`src/rtl/core_exu_div_ctrl.sv`:
```
`timescale 1ns/1ps
// Purpose: EX-stage issue/retire controller for the iterative divider.
// Latency: start pulse 1 cycle after accept. The writeback comes 1 cycle after div_vld_i.
// Backpressure: stall_o holds IF/ID/EX while a divide is outstanding, and flushed results are drained silently.
module core_exu_div_ctrl #(
  parameter int TIMEOUT_CYCLES = 40
) (
  input  logic        clk_i,
  input  logic        rst_n_i,
  input  logic        dec_vld_i,
  input  logic [2:0]  dec_funct3_i,
  input  logic [31:0] rs1_data_i,
  input  logic [31:0] rs2_data_i,
  input  logic [4:0]  rd_addr_i,
  input  logic        flush_i,
  input  logic        div_hold_i,
  input  logic        div_vld_i,
  input  logic [31:0] div_data_i,
  output logic [31:0] div_data1_o,
  output logic [31:0] div_data2_o,
  output logic [4:0]  div_waddr_o,
  output logic        div_op_o,
  output logic        div_q_sign_o,
  output logic        div_r_sign_o,
  output logic        div_start_o,
  output logic        stall_o,
  output logic        wb_we_o,
  output logic [4:0]  wb_waddr_o,
  output logic [31:0] wb_data_o,
  output logic        err_o
);

  localparam int CW = $clog2(TIMEOUT_CYCLES + 1);
  localparam logic [CW-1:0] WD_LAST = CW'(TIMEOUT_CYCLES - 1);

  typedef enum logic [2:0] {
    S_IDLE  = 3'd0,
    S_ISSUE = 3'd1,
    S_WAIT  = 3'd2,
    S_WB    = 3'd3,
    S_DRAIN = 3'd4
  } state_t;

  state_t        state_q, state_d;
  logic [31:0]   data1_q, data1_d;
  logic [31:0]   data2_q, data2_d;
  logic [4:0]    rd_q, rd_d;
  logic          op_q, op_d;
  logic          q_sign_q, q_sign_d;
  logic          r_sign_q, r_sign_d;
  logic [31:0]   wb_data_q, wb_data_d;
  logic [CW-1:0] wdog_q, wdog_d;

  logic is_signed;
  logic accept;

  // funct3[2] is always 1 for this class, and the divider hold is only observed, never acted on.
  logic unused_ok;
  assign unused_ok = ^{dec_funct3_i[2], div_hold_i};

  // Two's-complement magnitude with 32-bit wrap, so the most negative value maps to itself.
  function automatic logic [31:0] mag(input logic [31:0] x);
    return x[31] ? (~x + 32'd1) : x;
  endfunction

  assign is_signed = ~dec_funct3_i[0];
  assign accept    = dec_vld_i & ~flush_i & (rd_addr_i != 5'd0);

  // Next-state, operand latch, watchdog and the per-state strobes.
  always_comb begin
    state_d     = state_q;
    data1_d     = data1_q;
    data2_d     = data2_q;
    rd_d        = rd_q;
    op_d        = op_q;
    q_sign_d    = q_sign_q;
    r_sign_d    = r_sign_q;
    wb_data_d   = wb_data_q;
    wdog_d      = wdog_q;
    div_start_o = 1'b0;
    stall_o     = 1'b0;
    wb_we_o     = 1'b0;
    err_o       = 1'b0;

    unique case (state_q)
      S_IDLE: begin
        stall_o = accept;
        if (accept) begin
          data1_d  = is_signed ? mag(rs1_data_i) : rs1_data_i;
          data2_d  = is_signed ? mag(rs2_data_i) : rs2_data_i;
          rd_d     = rd_addr_i;
          op_d     = ~dec_funct3_i[1];
          // Divide-by-zero keeps the all-ones quotient unsigned.
          q_sign_d = is_signed & (rs1_data_i[31] ^ rs2_data_i[31]) & (rs2_data_i != 32'd0);
          r_sign_d = is_signed & rs1_data_i[31];
          state_d  = S_ISSUE;
        end
      end
      S_ISSUE: begin
        div_start_o = 1'b1;
        stall_o     = ~flush_i;
        wdog_d      = '0;
        state_d     = flush_i ? S_DRAIN : S_WAIT;
      end
      S_WAIT: begin
        stall_o = ~flush_i;
        if (div_vld_i) begin
          // Flush wins: a result arriving with a flush is simply dropped.
          if (!flush_i) begin
            wb_data_d = div_data_i;
            state_d   = S_WB;
          end else begin
            state_d   = S_IDLE;
          end
        end else if (flush_i) begin
          wdog_d  = '0;
          state_d = S_DRAIN;
        end else if (wdog_q == WD_LAST) begin
          err_o   = 1'b1;
          state_d = S_IDLE;
        end else begin
          wdog_d  = wdog_q + CW'(1);
        end
      end
      S_WB: begin
        wb_we_o = ~flush_i;
        state_d = S_IDLE;
      end
      S_DRAIN: begin
        // The divider cannot be aborted. Any new divide is held off until the killed one finishes.
        stall_o = dec_vld_i;
        if (div_vld_i) begin
          state_d = S_IDLE;
        end else if (wdog_q == WD_LAST) begin
          err_o   = 1'b1;
          state_d = S_IDLE;
        end else begin
          wdog_d  = wdog_q + CW'(1);
        end
      end
      default: begin
        state_d = S_IDLE;
      end
    endcase
  end

  // State and datapath registers with synchronous active-low reset.
  always_ff @(posedge clk_i) begin
    if (!rst_n_i) begin
      state_q   <= S_IDLE;
      data1_q   <= '0;
      data2_q   <= '0;
      rd_q      <= '0;
      op_q      <= 1'b0;
      q_sign_q  <= 1'b0;
      r_sign_q  <= 1'b0;
      wb_data_q <= '0;
      wdog_q    <= '0;
    end else begin
      state_q   <= state_d;
      data1_q   <= data1_d;
      data2_q   <= data2_d;
      rd_q      <= rd_d;
      op_q      <= op_d;
      q_sign_q  <= q_sign_d;
      r_sign_q  <= r_sign_d;
      wb_data_q <= wb_data_d;
      wdog_q    <= wdog_d;
    end
  end

  assign div_data1_o  = data1_q;
  assign div_data2_o  = data2_q;
  assign div_waddr_o  = rd_q;
  assign div_op_o     = op_q;
  assign div_q_sign_o = q_sign_q;
  assign div_r_sign_o = r_sign_q;
  assign wb_waddr_o   = rd_q;
  assign wb_data_o    = wb_data_q;

endmodule
```
`config.mk`:
```
export PLATFORM = asap7
export DESIGN_NAME = core_exu_div_ctrl
export DESIGN_NICKNAME = d
export VERILOG_FILES = /design/src/rtl/core_exu_div_ctrl.sv
export SDC_FILE = /design/constraint.sdc
export NUM_CORES = 1
export LEC_CHECK = 0
export BUFFER_PORTS_ARGS = -buffer_cell BUFx4_ASAP7_75t_R
export CAP_MARGIN = 20
export CELL_PAD_IN_SITES_DETAIL_PLACEMENT = 1
export CELL_PAD_IN_SITES_GLOBAL_PLACEMENT = 2
export CORE_MARGIN = 0.75
export CORE_UTILIZATION = 35
export CORNER = BC
export DETAILED_ROUTE_END_ITERATION = 6
export PLACE_DENSITY_LB_ADDON = 0.25
export REMOVE_ABC_BUFFERS = 1
export SKIP_CTS_REPAIR_TIMING = 1
export SLEW_MARGIN = 20
export SYNTH_ARGS = -nofsm -noshare
export SYNTH_HDL_FRONTEND = slang
export SYNTH_SLANG_ARGS = --single-unit
```
`constraint.sdc`:
```
# times in ps, capacitances in fF
create_clock -name clk_i -period 650 [get_ports clk_i]
set_clock_uncertainty 5 [all_clocks]
set_input_delay 97.5 -clock clk_i [delete_from_list [all_inputs] [get_ports clk_i]]
set_output_delay 97.5 -clock clk_i [all_outputs]
set_load 5 [all_outputs]
```
# Yosys cells after proc, flatten, opt, wreduce, memory -nomap -nowiden
# Index checks and enable logic that the tools add are counted.
[word_totals]
ff_bits = 113
in_bits = 110
output_inout_bits = 113
[classes]
add_sub_neg = 3
n_eq_ne = 8
muxes = 25
n_bitwise = 11
reduce_logical = 8
[ops]
columns = ["operator", "count"]
rows = [
  ["$mux 32", 4],
  ["$add 32x1->32 const B", 2],
  ["$not 32->32", 2],
  ["$reduce_bool 32->1", 1],
  ["$mux 6", 4],
  ["$mux 3", 6],
  ["$pmux 6 s3", 1],
  ["$pmux 3 s4", 1],
  ["$add 6x1->6 const B", 1],
  ["$eq 3x2->1 const B", 2],
  ["$eq 6x6->1 const B", 1],
  ["$mux 1", 6],
  ["$ne 2x2->1 const B", 3],
  ["$reduce_and 3->1", 2],
  ["$and 1x1->1", 5],
  ["$reduce_bool 5->1", 1],
  ["$eq 3x1->1 const B", 1],
  ["$eq 3x3->1 const B", 1],
  ["$logic_not 3->1", 1],
  ["$not 1->1", 3],
  ["$pmux 1 s3", 1],
  ["$reduce_bool 3->1", 1],
  ["$mux 2", 1],
  ["$pmux 1 s2", 1],
  ["other kinds (3)", 3],
]

# Logic depth before layout (Yosys ltp)
# Gate-level depths: netlist of the first run.
[logic_depth]
word_depth = 5
ltp_mapped = 8

# Least setup slack after synthesis of the first run
# OpenSTA, ideal clock, no wires.
[synth_timing]
path_type = "input to register"
startpoint = "input rs2_data_i[4]"
endpoint = "register q_sign_q (netlist: div_q_sign_o)"
setup_time_ps = 10.1
arrival_ps = 296.1
path_slack_ps = 338.8
cell_stages = 7
cell_sequence = "OR5x1 > BUFx6f > OR4x2 > OR3x2 > OR5x1 > AO221x1 > OA211x2"
[synth_between]
elab_chain_len = 2
[synth_lines]
columns = ["element", "line", "source"]
rows = [
  ["from (decl)", "13", "input logic [31:0] rs2_data_i,"],
  ["$reduce_bool 32->1", "94", "q_sign_d = is_signed & (rs1_data_i[31] ^ rs2_data_i[31]) & (rs2_data_i != 32'd0);"],
  ["$and 1x1->1", "94", ""],
  ["to (signal assigned)", "165", "q_sign_q <= q_sign_d;"],
  ["to (decl)", "49", "logic q_sign_q, q_sign_d;"],
]
# Every way passes these cells.
# A chain may end at the register's enable or synchronous reset.

# Final worst setup path of the first run
[layout_timing]
startpoint = "register state_q[2]"
endpoint = "output err_o"
[layout_between]
elab_chain_len = 2
[layout_lines]
columns = ["element", "line", "source"]
rows = [
  ["from (decl)", "44", "state_t state_q, state_d;"],
  ["from (signal assigned)", "160", "state_q <= state_d;"],
  ["$eq 3x3->1 or $eq 3x2->1 (tied branches)", "85", "unique case (state_q)"],
  ["$pmux 1 s2 *", "85", ""],
  ["to (decl)", "30", "output logic err_o"],
]
# Mark *: on every way between the ends. The rest lies on a longest branch, timed or not.

==> flow_summary.yaml, run 1 <==
run_status:
  status: "finished clean"
synth:
  synth_top_area_share_pct: 35.1
  ys_ff_latch: 113
  syn_area_um2: 93.8
  synthTopCellsByArea: "DFFHQNx1 35%, OA21x2 8.3%, OA211x2 8.0%, INVx1 6.2%, OR2x2 6.2%"
  yosysUniqueCellTypes: 30
  synth_top_area_cell: "DFFHQNx1"
  avgSynthCellArea_um2: 0.120
  yosys_warnings: 1
  yosysSeqAreaShare_pct: 35.1
  ys.flop_type: "DFFHQNx1"
  syn_inst: 781
  synthArstFlopShare_pct: 0
worst_setup_path:
  cp_max_fo: 8
  cp_slowest_cell: "DFFHQNx1"
  rrSetupSlack_ps: 352
  crit_top_cell: "AND2x2"
  cp-start-kind: "register"
  startpoint: "state_q[2]"
  crit_path_end_kind: "output port"
  required_ps: 548
  arrival_ps: 243
  crit_path_end: "err_o"
  rr_endpoint: "div_data1_o[3]"
  crit_cells: 5
  path_cells: "INVx1 > AND2x2 > OA211x2 > AND2x2 > BUFx4"
  r2r_cells: 5
  cp_top_family: "flip-flops"
  crit_type: "reg -> out"
  max_stage_delay_ps: 57
  r2r_start: "state_q[2]"
  crit_buf_inv: 2
drt:
  num_vias: 7554
  route.m3.wl_um: 1040
  drt_pass1_iterations: 2
  totalWireLength_um: 2390
  drc: 0
  wl_per_cell_um: 2.16
  drt_iter0_markers: 127
  antenna_left: 0
  dr_wl_m4_um: 206
  viasPerCell: 6.82
  wl_m2_um: 1030
sta:
  grt_setup_unrepaired: "no"
  setup_viol: 0
  finalHoldViolCount: 0
  max_freq_mhz: 2890
  slew_headroom_pct: 50.8
  layout_worst_path_cycle_share_pct: 53.2
  finalMaxSlewViolations: 0
  tightest_slew_ps: 158
  min_period_ps: 345
  fin_setup_tns_ps: 0
finish:
  finalInstanceArea_um2: 123
  area_delta_synth_final_pct: 30.7
  drive_gt1_share_pct: 53.9
  antenna_cells: 0
  layout_commonest_cell: "BUFx4"
  nets: 1084
  final_cell_mix: "221 x BUFx4, 134 x INVx1, 113 x DFFHQNx1"
  post-route-util_pct: 46.2
global_routing:
  use_m3_pct: 16.5
  use_m4_pct: 3.54
  grt_max_degree: 69
  grt_overflow_total: 0
  gr-max-usage-layer: "M2"
  grt_pass1_wl_um: 3710
  grt_usage_pct: 8.99
  m2_usage_pct: 20.9
  grt_pass1_vias: 7354
floorplanning:
  die_x_um: 17.9
  die_h_um: 17.9
  die_area_um2: 319
  core_area_um2: 265
  core.rowCount: 60
  start_util_pct: 35.4
  ioPinCount: 223
cts:
  h-tree-depth: 4
  cts_num_sinks: 113
  cts_buffers: 17
  clock_latency_ps: 62
  cts_tree: "built"
  cts_root_buffer: "BUFx4"
  clock_path_buffers: 2
  clk_pin_slew_ps: 12
power_and_ir_drop:
  total_power_mw: 0.816
  vdd_drop_max_v: 0.00206
  power_density_nw_per_um2: 6660
  p_leak_nw: 87.4
place:
  port_buffers: 220
  placed_area_um2: 116
  place.gp.congestion: 0.535
  dp_hpwl_um: 1750
run:
  cap_viol_max_count: 0
worst_hold_path:
  holdCritPathClass: "reg -> reg"
synthesized netlist by cell type, types with 15 or more instances:
cell type  instances
NAND2x1           31
OA21x2            76
AND3x1            33
DFFHQNx1         113
BUFx2             46
INVx1            134
OR4x1             27
NOR2x1            15
AND2x2            15
XOR2x2            25
XNOR2x2           23
OR3x1             33
AO21x1            24
OA211x2           64
OR2x2             67
through the flow:
| stage | worst slack, ps | instances | hold WS, ps |
|---|---|---|---|
| final | 305 | 1107 | 38.2 |
| after global routing | 297 | 1107 | 39.5 |
| after CTS | 304 | 1107 | 38.5 |
| after detailed placement | 279 | 1075 | 37.4 |
| after global placement | 280 | 1075 | 38.1 |
| after floorplan | 250 | 731 | 35.8 |
where the power goes:
part           internal, mW  leakage, nW  total, mW  switching [mW]
combinational        0.0907         63.4      0.168          0.0775
clock                 0.228         5.58      0.364           0.136
sequential            0.280         18.5      0.284         0.00429
per-layer routing:
layer	vias to the layer above	part of all wire (%)
M5	0	4.9
M2	4052	43
M6	0	0
M7	-	0
M3	377	43
M1	2998	-
M4	127	8.6
layout make-up:
cell class	instances	area, um2
clock buffer	22	4.94
clock inverter	10	1.40
fill	1799	142
inverter	134	5.86
multi-input combinational	484	51.1
sequential	113	33.0
tap	120	3.50
timing repair buffer	224	22.8
registers in the layout, indices dropped and copies added (netlist names):
name / cells
div_data1_o: 32
div_data2_o: 32
div_op_o: 1
div_q_sign_o: 1
div_r_sign_o: 1
div_waddr_o: 5
state_q: 3
wb_data_o: 32
wdog_q: 6
kinds of logic (layout without fill, tap and decap cells):
family / after synthesis / in the layout / share of synthesized area (%)
DFF: 113 / 113 / 35.1
and+or+nand+nor: 239 / 239 / 23.2
buffers and inverters: 184 / 390 / 10.4
xor gates and xnor gates: 48 / 48 / 8.21
AOI/OAI and AO/OA: 197 / 197 / 23.1
how the worst min path moves through the flow:
stage / from / to / slack (ps) / cells past startpoint
floorplan: div_data1_o[31] / div_data1_o[31] / 36 / 1
global placement: div_data1_o[31] / div_data1_o[31] / 38 / 1
detailed placement: div_data1_o[31] / div_data1_o[31] / 37 / 1
CTS: div_data1_o[31] / div_data1_o[31] / 39 / 1
global route: div_data1_o[31] / div_data1_o[31] / 39 / 1
finish: div_data1_o[31] / div_data1_o[31] / 38 / 1
Note: power is estimated with default switching activity, not from simulation.
==> run 2, diff against run 1 <==
ABC_AREA = 1   (was not set)
CORE_UTILIZATION = 33   (was 35)
clock period = 340 ps   (was 650 ps; I/O delays follow)
==> run 2 against run 1 <==
  * Die area is 18% higher
  * First-iteration DRC count is 47% lower
  * Total power is 110% higher
  * Register-to-register slack worse by 240 ps
  * Via count is 5.0% higher
  * Critical path depth is 2 higher
  * Largest power group unchanged
  * Sequential power is 100% higher
  * Setup slack worse by 250 ps
  * Sequential share of layout area is 2.6 points lower
==> flow_summary.yaml, run 2 <==
run_status:
  status: "finished clean"
finish:
  nets: 1222
  antenna_cells: 0
  drive_gt1_share_pct: 35.7
  seqCellArea_um2: 33.0
  area_delta_synth_final_pct: 28.1
  finalInstanceArea_um2: 136
  multi_input_area_um2: 62.4
  fillers: 2127
  layout_commonest_cell: "BUFx4"
  post-route-util_pct: 42.6
  final_cell_mix: "221 x BUFx4, 160 x INVx1, 113 x DFFHQNx1"
synth:
  syn_area_um2: 106
  synth_top_area_share_pct: 31.0
  synthArstFlopShare_pct: 0
  yosysSeqAreaShare_pct: 31.0
  yosysMostFrequentCell: "INVx1"
  yosys_warnings: 1
  avgSynthCellArea_um2: 0.118
  yosysUniqueCellTypes: 29
  ys.flop_type: "DFFHQNx1"
  syn_inst: 899
  synth.top_cells.by_count: "160 x INVx1, 113 x DFFHQNx1, 112 x NAND2x1, 104 x AOI21x1, 96 x NOR2x1"
  synthTopCellsByArea: "DFFHQNx1 31%, AOI21x1 11%, NAND2x1 9.2%, NOR2x1 7.9%, OAI21x1 7.9%"
  ys_ff_latch: 113
  synth_top_area_cell: "DFFHQNx1"
drt:
  drc: 0
  drt_pass1_iterations: 2
  antenna_left: 0
  drt_iter0_markers: 67
  wl_per_cell_um: 1.99
  totalWireLength_um: 2500
  viasPerCell: 6.32
  num_vias: 7934
sta:
  slew_headroom_pct: 58.1
  min_period_ps: 284
  finalMaxSlewViolations: 0
  fin_hold_ws_ps: 4.65
  finalHoldViolCount: 0
  grt_setup_unrepaired: "no"
  setup_viol: 0
  setup_slack_ps: 55.5
  max_freq_mhz: 3520
  layout_worst_path_cycle_share_pct: 83.7
  tightest_slew_ps: 134
power_and_ir_drop:
  total_power_mw: 1.69
  power_density_nw_per_um2: 12400
  p_leak_nw: 85.7
  vdd_drop_max_v: 0.00347
global_routing:
  use_m4_pct: 2.75
  use_m3_pct: 14.7
  m2_usage_pct: 20.1
  grt_pass1_vias: 7924
  gr-max-usage-layer: "M2"
  grt_pass1_wl_um: 3980
  grt_usage_pct: 8.30
  grt_overflow_total: 0
  grt_max_degree: 56
floorplanning:
  die_h_um: 19.4
  ioPinCount: 223
  start_util_pct: 33.2
  die_x_um: 19.4
  die_area_um2: 378
  core_area_um2: 319
  core.rowCount: 66
cts:
  clock_latency_ps: 63
  h-tree-depth: 4
  cts_tree: "built"
  clock_path_buffers: 2
  cts_num_sinks: 113
  cts_root_buffer: "BUFx4"
  clk_pin_slew_ps: 11
  cts_buffers: 17
worst_setup_path:
  cp-start-kind: "register"
  crit_path_end_kind: "output port"
  crit_type: "reg -> out"
  r2r_cells: 7
  cp_max_fo: 7
  arrival_ps: 228
  required_ps: 284
place:
  port_buffers: 220
  place_ws_ps: 96.2
  place.gp.congestion: 0.540
  placed_area_um2: 130
  dp_hpwl_um: 1960
run:
  cap_viol_max_count: 0
worst_hold_path:
  holdCritPathClass: "in -> reg"
  hold_path_depth: 3
-- run 2: cell types whose count changed after synthesis, moves of 14 or more --
| cell | delta |
|---|---|
| AOI21x1 | +97 |
| OA21x2 | -71 |
| OR2x2 | -55 |
| AND2x2 | +14 |
| OR4x1 | -24 |
| OA211x2 | -32 |
| OR3x1 | -33 |
| OAI21x1 | +64 |
| INVx1 | +26 |
| NOR2x1 | +81 |
| BUFx2 | -17 |
| AND3x1 | -25 |
| NAND2x1 | +81 |
-- run 2: layout make-up --
class	count	area share, %
clock inverters	9	0.590
well taps	132	2.83
inverters	164	5.33
multi-input cells	579	45.9
repair buffers	237	17.7
flip-flops and latches	113	24.2
clock buffers	22	3.46
-- run 2: metrics by stage --
stage          std cells  TNS (ps)
2_1_floorplan        856     -2172
4_1_cts             1252         0
3_3_place_gp        1221         0
6_report            1256         0
3_5_place_dp        1221         0
5_1_grt             1256         0
-- run 2: cell families (layout without fill, tap and decap cells) --
family	count (synthesis)	in the layout	synth area share, %
flip-flops	113	113	31.0
AO/OA/AOI/OAI	250	250	27.0
buffers and inverters	207	432	10.3
XOR/XNOR	41	41	6.19
AND/OR/NAND/NOR	288	288	25.5
-- run 2: per-layer routing --
layer  routed length, um  up-vias
M5                   117        0
M6                     0        0
M3                  1060      343
M4                   171      116
M2                  1150     4224
M7                     0        -
M1                     -     3251
-- run 2: worst max-delay path, stage by stage (launching register included) --
cell	delay, ps
DFFHQNx1	48
NOR2x1	17
NAND2x1	17
INVx1	11
AND2x2	24
NAND2x1	14
NOR2x1	10
BUFx4	22
-- run 2: path summary, 6_finish.rpt --
kind                            slack (ps)            from              to
worst max-delay path                    56       wdog_q[0]           err_o
worst max register to register         115      state_q[1]   wb_data_o[10]
worst min register to register          31  div_data2_o[3]  div_data2_o[3]
worst min-delay path                     5    rd_addr_i[4]  div_waddr_o[4]
-- run 2: power breakdown --
part           switching, mW  internal, mW
Sequential            0.0156         0.560
Combinational          0.262         0.200
Clock                  0.248         0.407
Total                  0.525          1.17
